**src/rtl/ins_fetch_seq.sv**
```systemverilog
// Instruction fetch and step sequencer: loadable program buffer feeding the execute
// stage, three step pulses per instruction from a debounced button or an internal timer.
module ins_fetch_seq #(
  parameter int DEPTH     = 16,
  parameter int DB_CYCLES = 4,
  parameter int GAP       = 8,
  localparam int AW       = $clog2(DEPTH),
  localparam int CW       = AW + 1
) (
  input  logic          clk,
  input  logic          rst,
  input  logic          load_en,
  input  logic [15:0]   load_data,
  input  logic          start,
  input  logic          auto_mode,
  input  logic          btn_raw,
  output logic [15:0]   INS,
  output logic          step,
  output logic [AW-1:0] pc,
  output logic [1:0]    phase,
  output logic [CW-1:0] count,
  output logic          full,
  output logic          halted,
  output logic [2:0]    state_dbg
);

  localparam int DBW = $clog2(DB_CYCLES + 1);
  localparam int TW  = $clog2(GAP + 1);

  typedef enum logic [2:0] {
    S_IDLE, S_FETCH, S_SETTLE, S_WAIT, S_PULSE, S_NEXT, S_HALT
  } state_t;

  state_t           state, state_nx;
  logic [15:0]      mem [DEPTH];
  logic             mode_auto;
  logic [TW-1:0]    timer;
  logic             btn_s1, btn_s2, btn_level, press;
  logic [DBW-1:0]   db_cnt;
  logic             load_ok, start_ok, last_instr, wait_done;

  assign full       = (count == CW'(DEPTH));
  assign load_ok    = (state == S_IDLE) && load_en && !full;
  assign start_ok   = start && (((state == S_IDLE) && (count != '0)) || (state == S_HALT));
  assign last_instr = ((CW'(pc) + CW'(1)) == count);
  assign wait_done  = mode_auto ? (timer == TW'(GAP - 1)) : press;
  // Decoded from the state register so an asynchronous reset drops it at once.
  assign step       = (state == S_PULSE);
  assign state_dbg  = state;

  // Accepted level flips only after DB_CYCLES consecutive samples disagree with it.
  always_ff @(posedge clk or negedge rst) begin
    if (!rst) begin
      btn_s1    <= 1'b0;
      btn_s2    <= 1'b0;
      btn_level <= 1'b0;
      db_cnt    <= '0;
      press     <= 1'b0;
    end else begin
      btn_s1 <= btn_raw;
      btn_s2 <= btn_s1;
      press  <= 1'b0;
      if (btn_s2 == btn_level) begin
        db_cnt <= '0;
      end else if (db_cnt == DBW'(DB_CYCLES - 1)) begin
        db_cnt    <= '0;
        btn_level <= btn_s2;
        press     <= btn_s2;
      end else begin
        db_cnt <= db_cnt + DBW'(1);
      end
    end
  end

  // Program storage survives reset.
  always_ff @(posedge clk) begin
    if (load_ok) mem[count[AW-1:0]] <= load_data;
  end

  always_ff @(posedge clk or negedge rst) begin
    if (!rst) state <= S_IDLE;
    else      state <= state_nx;
  end

  always_comb begin
    state_nx = state;
    case (state)
      S_IDLE:   if (start_ok) state_nx = S_FETCH;
      S_FETCH:  state_nx = S_SETTLE;
      S_SETTLE: state_nx = S_WAIT;
      S_WAIT:   if (wait_done) state_nx = S_PULSE;
      S_PULSE:  state_nx = (phase == 2'd2) ? S_NEXT : S_WAIT;
      S_NEXT:   state_nx = last_instr ? S_HALT : S_FETCH;
      S_HALT:   if (start_ok) state_nx = S_FETCH;
      default:  state_nx = S_IDLE;
    endcase
  end

  always_ff @(posedge clk or negedge rst) begin
    if (!rst) begin
      INS       <= '0;
      pc        <= '0;
      phase     <= '0;
      count     <= '0;
      halted    <= 1'b0;
      mode_auto <= 1'b0;
      timer     <= '0;
    end else begin
      timer <= (state == S_WAIT) ? timer + TW'(1) : '0;
      if (load_ok) count <= count + CW'(1);
      // Mode is captured only when a run starts.
      if (start_ok) begin
        pc        <= '0;
        phase     <= '0;
        halted    <= 1'b0;
        mode_auto <= auto_mode;
      end
      case (state)
        S_FETCH: INS <= mem[pc];
        S_PULSE: phase <= (phase == 2'd2) ? 2'd0 : phase + 2'd1;
        S_NEXT: begin
          if (last_instr) halted <= 1'b1;
          else            pc     <= pc + AW'(1);
        end
        default: ;
      endcase
    end
  end

endmodule

```
**config.mk**
```make
export PLATFORM = asap7
export DESIGN_NAME = ins_fetch_seq
export DESIGN_NICKNAME = d
export VERILOG_FILES = /design/src/rtl/ins_fetch_seq.sv
export SDC_FILE = /design/constraint.sdc
export NUM_CORES = 1
export LEC_CHECK = 0
export BUFFER_PORTS_ARGS = -buffer_cell BUFx2_ASAP7_75t_R
export CAP_MARGIN = 15
export CORE_ASPECT_RATIO = 0.8
export CORE_MARGIN = 2
export CORE_UTILIZATION = 53
export CORNER = BC
export CTS_CLUSTER_SIZE = 25
export DETAILED_ROUTE_END_ITERATION = 6
export GPL_TIMING_DRIVEN = 0
export PLACE_DENSITY = 0.81
export SYNTH_ARGS = -nofsm -noshare
export SYNTH_HDL_FRONTEND = slang
export SYNTH_SLANG_ARGS = --single-unit
```
**constraint.sdc**
```tcl
# times in ps, capacitances in fF
create_clock -name clk -period 220 [get_ports clk]
set_input_delay 11 -clock clk [delete_from_list [all_inputs] [get_ports clk]]
set_output_delay 11 -clock clk [all_outputs]
set_load 10 [all_outputs]
```
==> results.json, run 1 <==
{
  "grt_usage_pct": 11.2,
  "reg2reg_to": "pc[3]$_DFF_PN0_",
  "place_area_um2": 215,
  "cts_tree": "done",
  "instances_no_fill": 1922,
  "clk_pin_slew_ps": 16,
  "critPathSlowestCell": "DFFASRHQNx1",
  "root_buffer": "BUFx8",
  "clock-sinks": 299,
  "clk_latency_ps": 67,
  "wirelength_um": 5400,
  "routed_via_density": 8.10,
  "crit_family": "compound AO/OA/AOI/OAI gates",
  "path_buf_inv": 2,
  "die_w_um": 26.0,
  "grt_remaining_overflow": 0,
  "coreArea_um2": 380,
  "seqCellArea_um2": 91.0,
  "wl_per_cell_um": 2.81,
  "synth.top_cells.by_area": "DFFHQNx1 36%, NAND2x1 8.8%, AO21x1 8.3%",
  "setup_viol": 0,
  "fin_area_um2": 228,
  "drt-pass1-iter-count": 4,
  "r2r_cells": 8,
  "grt_max_degree": 44,
  "syn2layout_area_growth_pct": 11.0,
  "slew_headroom_pct": 45.9,
  "yosys-top-cells-count": "256 x DFFHQNx1, 207 x NAND2x1, 195 x AO21x1, 148 x NOR2x1, 147 x INVx1",
  "final-max-slew-violation-count": 0,
  "htree_levels": 1,
  "vdd_drop_max_mv": 23.8,
  "multiInputGateArea_um2": 97.9,
  "max_clock_freq_mhz": 4550,
  "finalHoldViolCount": 0,
  "finalCriticalPeriod_ps": 220,
  "drc_errors": 0,
  "slowest_delay_ps": 43,
  "path_max_fanout": 9,
  "grt_pass1_vias": 12906,
  "crit_chain": "BUFx6f > OR4x1 > XNOR2x2 > OA21x2 > AOI211x1 > BUFx6f > NOR2x2 > AO22x2",
  "worstMarginPinSlew_ps": 173,
  "synth_top_area_share_pct": 36.3,
  "path_common_cell": "BUFx6f",
  "ys_types": 35,
  "r2r_slack_ps": 0.1,
  "fillers": 1877,
  "synth_area_per_cell_um2": 0.129,
  "yosysMostFrequentCell": "DFFHQNx1",
  "p_leak_uw": 0.148,
  "outcome": "completed",
  "rsz0062_at_grt": "true",
  "antenna_cells": 0,
  "dp_hpwl_um": 3750,
  "grt_pass1_wl_um": 7720,
  "drive_gt1_share_pct": 33.8,
  "synth_ff_type": "DFFHQNx1",
  "pwr_density_cell_nw_per_um2": 45000,
  "whs_ps": 0.337,
  "fp.dieH_um": 21.6,
  "vias": 15564,
  "async_flop_share_pct": 14.4,
  "maxCapViolCount": 0,
  "io_buffers": 54,
  "num_io_pins": 55,
  "cp.required_ps": 268,
  "ctsLongestPathBuffers": 3,
  "first_iter_violations": 446,
  "critPathLaunchType": "register",
  "finalClockSkew_ps": 7.00,
  "worstSetupEndpointType": "register",
  "rr_startpoint": "pc[2]$_DFF_PN0_",
  "nets": 1806,
  "yosysTopAreaCell": "DFFHQNx1",
  "finalCritPeriodShare_pct": 99.9,
  "synth_area_um2": 206,
  "gp_congestion": 0.629,
  "crit_arrival_ps": 268,
  "dp.cells": 1824,
  "synth_seq_cells": 299,
  "ys_seq_area_share_pct": 44.2,
  "initial_core_util_pct": 54.2,
  "numCtsBuffers": 16,
  "ant_nets": 0,
  "critPathKind": "reg2reg",
  "die-area_um2": 563,
  "yosys_warnings": 1,
  "setup_tns_ps": 0,
  "rows": 64,
  "hold_class": "in2async",
  "syn_inst": 1600
}
where the power goes:
| part | internal [µW] | leakage [µW] | switching (µW) | total, µW |
|---|---|---|---|---|
| registers | 3480 | 0.0403 | 572 | 4050 |
| logic | 2410 | 0.102 | 2360 | 4770 |
| clock network | 737 | 0.00588 | 719 | 1460 |
| total | 6630 | 0.148 | 3650 | 10300 |
worst max path at each step:
| stage | slack, ps | startpoint | cells after the start | to |
|---|---|---|---|---|
| after global routing | -3 | pc[0]$_DFF_PN0_ | 8 | pc[3]$_DFF_PN0_ |
| after global placement | -7 | pc[2]$_DFF_PN0_ | 7 | pc[2]$_DFF_PN0_ |
| after CTS | -0.09 | pc[0]$_DFF_PN0_ | 8 | INS[6]$_DFFE_PN0P_ |
| after floorplan | 6 | count[3]$_DFFE_PN0P_ | 7 | mem[11][11]$_DFFE_PP_ |
| final | 0.1 | pc[2]$_DFF_PN0_ | 8 | pc[3]$_DFF_PN0_ |
| after detailed placement | -10 | pc[2]$_DFF_PN0_ | 7 | pc[2]$_DFF_PN0_ |
per-stage QoR:
| step | util, % | worst slack [ps] | power [µW] |
|---|---|---|---|
| 5_1_grt | 60.2 | -3.11 | 10500 |
| 6_report | 60.2 | 0.150 | 10300 |
| 3_5_place_dp | 56.7 | -9.74 | 8700 |
| 4_1_cts | 59.7 | -0.0944 | 10200 |
| 3_3_place_gp | 56.7 | -7.08 | 8660 |
| 2_1_floorplan | - | 5.82 | 8070 |
logic make-up (layout without fill, tap and decap cells):
kind of cell	count (synthesis)	count (layout)	synth area share (%)
and+or+nand+nor	533	533	23.2
AOI/OAI and AO/OA	471	471	23.2
DFF	299	299	44.2
buffers and inverters	284	436	8.46
xor gates and xnor gates	12	12	0.935
other	1	43	0.0212
what timing repair did:
action	in CTS	in global routing
hold endpoints to repair	154	2
resized for setup	28	45
pin swaps	0	3
setup buffers	1	4
setup endpoints to repair	63	118
hold buffers	63	2
final cells by class:
type                    count  area share [%]
plain buffers             133            5.14
inverters                 151            2.97
repair buffers            124            4.10
multi-input cells        1016            42.8
clock inverters             4           0.134
tie cells                  43           0.823
flip-flops and latches    299            39.8
clock buffers              24            2.56
well taps                 128            1.63
metal layers:
layer | track usage, % | vias up | wire length, µm
M2 | 29.3 | 8435 | 1960
M1 | - | 5620 | -
M4 | 3.82 | 89 | 1020
M7 | 0 | - | 0
M5 | 1.21 | 4 | 94
M6 | 0 | 0 | 3
M3 | 20.3 | 1416 | 2320
cell usage in the layout (no fill, tap or decap), drive strengths merged, types with 4 or more instances in the layout:
cell and count:
AND3 31, OAI21 21, OR4 4, XOR2 4
BUF 281, OA211 130, AND4 20, XNOR2 8
DFFHQN 256, OR3 77, INV 155, NAND2 207
OA21 118, DFFASRHQN 43, AO21 195, NOR2 149
AND2 41, TIEHI 43
state kept, by name, summed over array words and instances, names as in the netlist:
name and count:
phase 2, btn_s2 1, INS 16, halted 1, state_dbg 3, btn_s1 1
db_cnt 3, pc 4, mem 256, count 5, press 1, mode_auto 1
timer 4, btn_level 1
worst min-delay path, cell delays in order:
cell   delay (ps)
BUFx2          10
BUFx2          11
BUFx2          11
BUFx2          51
Power figures use the tool's default switching activity.
==> inputs of run 2 (changes only) <==
CORE_MARGIN = default   (was 2)
PLACE_DENSITY = 0.84   (was 0.81)
clock period = 194 ps   (was 220 ps; I/O delays follow)
==> results.json, run 2 (synthesized netlist as in run 1, its figures left out) <==
{
  "slowest_delay_ps": 46,
  "rsz0062_at_grt": "true",
  "worstMarginPinSlew_ps": 171,
  "ctsLongestPathBuffers": 3,
  "hold_class": "in2reg",
  "violations": "setup timing",
  "whs_ps": 1.88,
  "cp.required_ps": 247,
  "io_buffers": 54,
  "ant_nets": 0,
  "grt_pass1_vias": 13982,
  "max_clock_freq_mhz": 4620,
  "wl_m2_um": 1860,
  "nets": 1912,
  "antenna_cells": 0,
  "grt_max_degree": 44,
  "num_io_pins": 55,
  "syn2layout_area_growth_pct": 26.1,
  "p_leak_uw": 0.197,
  "fp.dieH_um": 19.6,
  "die_w_um": 24.0,
  "outcome": "finished with violations",
  "worstSetupEndpointType": "register",
  "finalCriticalPeriod_ps": 216,
  "drt-pass1-iter-count": 6,
  "finalCritPeriodShare_pct": 112,
  "crit_chain": "BUFx3 > XNOR2x2 > AND3x1 > OR3x1 > AOI211x1 > BUFx6f > NOR2x2 > AO221x1",
  "cts_tree": "done",
  "crit_arrival_ps": 269,
  "crit_family": "simple AND/OR/NAND/NOR gates",
  "path_buf_inv": 2,
  "wl_per_cell_um": 2.96,
  "instances_no_fill": 2026,
  "setup_ws_ps": -22.4,
  "first_iter_violations": 540,
  "slew_headroom_pct": 46.6,
  "clk_latency_ps": 70,
  "grt_pass1_wl_um": 8380,
  "routed_via_density": 8.10,
  "setup_viol": 272,
  "final_cell_mix": "256 x DFFHQNx1, 194 x AO21x1, 148 x BUFx2",
  "rows": 64,
  "path_max_fanout": 7,
  "final-max-slew-violation-count": 0,
  "critPathLaunchType": "register",
  "clk_pin_slew_ps": 17,
  "finalClockSkew_ps": 7.98,
  "clock-sinks": 299,
  "critPathKind": "reg2reg",
  "htree_levels": 1,
  "critPathSlowestCell": "DFFASRHQNx1",
  "wl_m3_um": 2720,
  "maxCapViolCount": 0,
  "vdd_drop_max_mv": 31.1,
  "dp_hpwl_um": 3700,
  "finalHoldViolCount": 0,
  "coreArea_um2": 380,
  "numCtsBuffers": 16,
  "grt_remaining_overflow": 0,
  "dr_wl_m4_um": 1240,
  "dp.cells": 1824,
  "layout_commonest_cell": "DFFHQNx1",
  "gp_congestion": 0.628,
  "grt_usage_pct": 14.5,
  "drc_errors": 0,
  "wirelength_um": 5990,
  "die-area_um2": 472,
  "largest_reg_flops": 256,
  "initial_core_util_pct": 54.2,
  "drive_gt1_share_pct": 46.2,
  "vias": 16416,
  "root_buffer": "BUFx8",
  "pwr_density_cell_nw_per_um2": 49100
}
==> run 2: power by group <==
group	internal, µW	switching, µW
combinational	3340	2900
sequential	3950	856
clock	877	839
total	8170	4590
==> run 2: final cells by class <==
type	count	area [µm²]
tap	128	3.73
buffer	130	18.0
timing repair buffer	233	24.1
clock inverter	4	0.612
multi-input combinational	1016	107
sequential	299	91.0
inverter	151	6.97
tie	43	1.88
clock buffer	22	5.92
fill	1470	120
==> run 2: per-stage QoR <==
step	util (%)	worst slack (ps)	total power [µW]	TNS, ps	area (µm²)
floorplan	-	-7.60	9200	-247	210
global placement	57.3	-30.2	9850	-3501	218
detailed placement	57.3	-31.2	9920	-3560	218
CTS	65.1	-19.8	12100	-1697	247
global route	68.4	-26.2	13000	-4780	260
finish	68.4	-22.4	12800	-3786	260
==> run 2: what timing repair did <==
action | 4_1_cts | 5_1_grt
resized for setup | 298 | 183
hold buffers | 66 | 1
hold endpoints to repair | 182 | 2
setup endpoints to repair | 275 | 294
pin swaps | 26 | 13
setup buffers | 53 | 25
gates cloned | 31 | 4
==> run 2: tightest hold or removal path, delay by kind of cell <==
family	cells	cell delay, ps
AO/OA/AOI/OAI	2	27
AND/OR/NAND/NOR	1	8
buffers and inverters	3	36
==> run 2: metal layers <==
| metal | share of wire [%] | vias to the layer above | GRT usage (%) |
|---|---|---|---|
| M7 | 0 | - | 0 |
| M6 | 0.48 | 0 | 0.318 |
| M5 | 2.4 | 17 | 2.08 |
| M4 | 21 | 143 | 6.98 |
| M3 | 45 | 1601 | 26.7 |
| M2 | 31 | 8825 | 35.0 |
| M1 | - | 5830 | - |
==> run 2: final timing paths <==
check,from,endpoint,slack (ps),cells past startpoint
max,count[3]$_DFFE_PN0P_,pc[2]$_DFF_PN0_,-22,8
min,start,halted$_DFF_PN0_,2,6
max reg2reg,count[3]$_DFFE_PN0P_,pc[2]$_DFF_PN0_,-22,8
min reg2reg,btn_s1$_DFF_PN0_,btn_s2$_DFF_PN0_,33,1
max in group asynchronous,rst,INS[2]$_DFFE_PN0P_,137,5
min in group asynchronous,rst,btn_s2$_DFF_PN0_,9,5
==> inputs of run 3 (changes only) <==
REMOVE_ABC_BUFFERS = 1   (was default)
==> results.json, run 3 (synthesized netlist as in run 1, its figures left out) <==
{
  "outcome": "finished with violations",
  "violations": "hold timing, setup timing",
  "syn2layout_area_growth_pct": 26.6,
  "place_ws_ps": -169,
  "cts_tree": "done",
  "cp.required_ps": 254,
  "dp_hpwl_um": 2420,
  "finalCritPeriodShare_pct": 135,
  "layout_commonest_cell": "DFFHQNx1",
  "setup_ws_ps": -67.2,
  "maxCapViolCount": 0,
  "coreArea_um2": 380,
  "slew_headroom_pct": 40.1,
  "vias": 17465,
  "p_leak_uw": 0.197,
  "clock-sinks": 299,
  "wirelength_um": 6870,
  "critPathSlowestCell": "DFFASRHQNx1",
  "drt-pass1-iter-count": 4,
  "antenna_cells": 0,
  "finalClockSkew_ps": 7.42,
  "largest_reg_flops": 256,
  "grt_remaining_overflow": 0,
  "final_cell_mix": "256 x DFFHQNx1, 195 x AO21x1, 140 x INVx1",
  "postLayoutCoreUtil_pct": 68.6,
  "crit_arrival_ps": 322,
  "gp_congestion": 0.539,
  "slowest_delay_ps": 49,
  "fp.dieH_um": 19.6,
  "htree_levels": 1,
  "worstMarginPinSlew_ps": 192,
  "final-max-slew-violation-count": 0,
  "root_buffer": "BUFx8",
  "numCtsBuffers": 16,
  "wl_per_cell_um": 3.40,
  "drive_gt1_share_pct": 44.8,
  "routed_via_density": 8.63,
  "grt_pass1_wl_um": 8890,
  "path_max_fanout": 7,
  "vdd_drop_max_mv": 40.4,
  "clk_pin_slew_ps": 18,
  "initial_core_util_pct": 54.2,
  "setup_tns_ps": -7616,
  "ant_nets": 0,
  "io_buffers": 54,
  "fillers": 1405,
  "critPathKind": "reg2reg",
  "ctsLongestPathBuffers": 3,
  "seqCellArea_um2": 91.0,
  "grt_usage_pct": 15.4,
  "nets": 1907,
  "first_iter_violations": 575,
  "critPathLaunchType": "register",
  "multiInputGateArea_um2": 112,
  "rows": 64,
  "die-area_um2": 472,
  "hold_class": "in2reg",
  "die_w_um": 24.0,
  "grt_max_degree": 44,
  "grt_pass1_vias": 14873,
  "drc_errors": 0,
  "rsz0062_at_grt": "true",
  "finalHoldViolCount": 1,
  "setup_viol": 285,
  "crit_chain": "BUFx12 > BUFx12f > BUFx16f > BUFx3 > BUFx12f > BUFx12f > NAND2x1 > OA211x2 > OR3x1 > OA211x2 > OR3x1",
  "whs_ps": -1.22,
  "pwr_density_cell_nw_per_um2": 50900,
  "clk_latency_ps": 70,
  "max_clock_freq_mhz": 3830,
  "dp.cells": 1711,
  "path_common_cell": "BUFx12f",
  "num_io_pins": 55,
  "instances_no_fill": 2023,
  "worstSetupEndpointType": "register",
  "finalCriticalPeriod_ps": 261
}
[run 3: cell count changes in the layout (fill, tap and decap cells not counted), sizes merged]
cell	before	now
OR4	4	6
NAND2	207	209
AND4	20	21
AND3	31	35
INV	154	156
OR5	2	4
BUF	385	348
AND2	41	62
[run 3: area by class of cell]
type	count	area share [%]
multi-input combinational	1048	42.8
sequential	299	34.9
timing repair buffer	323	14.7
inverter	151	2.77
clock buffer	25	2.28
tap	128	1.43
tie	43	0.722
clock inverter	3	0.229
timing repair inverter	3	0.106
[run 3: metrics by stage]
| step | cell area [µm²] | total power (µW) |
|---|---|---|
| floorplan | 197 | 8850 |
| global placement | 205 | 9030 |
| detailed placement | 209 | 9790 |
| CTS | 247 | 12400 |
| global route | 261 | 13400 |
| finish | 261 | 13300 |
[run 3: worst paths after layout]
path	slack (ps)	cells past startpoint	startpoint	end
worst max-delay path	-67	11	pc[0]$_DFF_PN0_	INS[12]$_DFFE_PN0P_
worst max register to register	-67	11	pc[0]$_DFF_PN0_	INS[12]$_DFFE_PN0P_
min in group asynchronous	0.1	4	rst	INS[5]$_DFFE_PN0P_
worst min register to register	30	1	btn_s1$_DFF_PN0_	btn_s2$_DFF_PN0_
worst min-delay path	-1	6	btn_raw	btn_s1$_DFF_PN0_
max in group asynchronous	138	4	rst	INS[1]$_DFFE_PN0P_
[run 3: what timing repair did]
action                                 CTS  global route
gates cloned                            52            10
gates resized for setup                203           181
hold buffers                            61             0
setup buffers                          130            38
endpoints found under the hold margin  311             0
pin swaps                               49            62
setup endpoints to repair              294           286
[run 3: where the power goes]
| part | leakage, µW | internal, µW | total [µW] | switching [µW] |
|---|---|---|---|---|
| clock | 0.00611 | 858 | 1720 | 861 |
| combinational | 0.151 | 3610 | 6760 | 3150 |
| sequential | 0.0403 | 3950 | 4790 | 842 |
[run 3: critical path, delay by kind of cell, from the launching register on]
kind / cells / cell delay (ps)
compound gates: 2 / 57
buf+inv: 6 / 90
flops: 1 / 49
simple gates: 3 / 51
[run 3: routing by layer]
layer | up-vias | wire [µm] | global-route usage, %
M1 | 5870 | - | -
M2 | 9151 | 1830 | 33.9
M3 | 2040 | 3200 | 30.0
M4 | 367 | 1450 | 7.12
M5 | 33 | 354 | 4.31
M6 | 4 | 25 | 0.0133
M7 | - | 11 | 0.0597
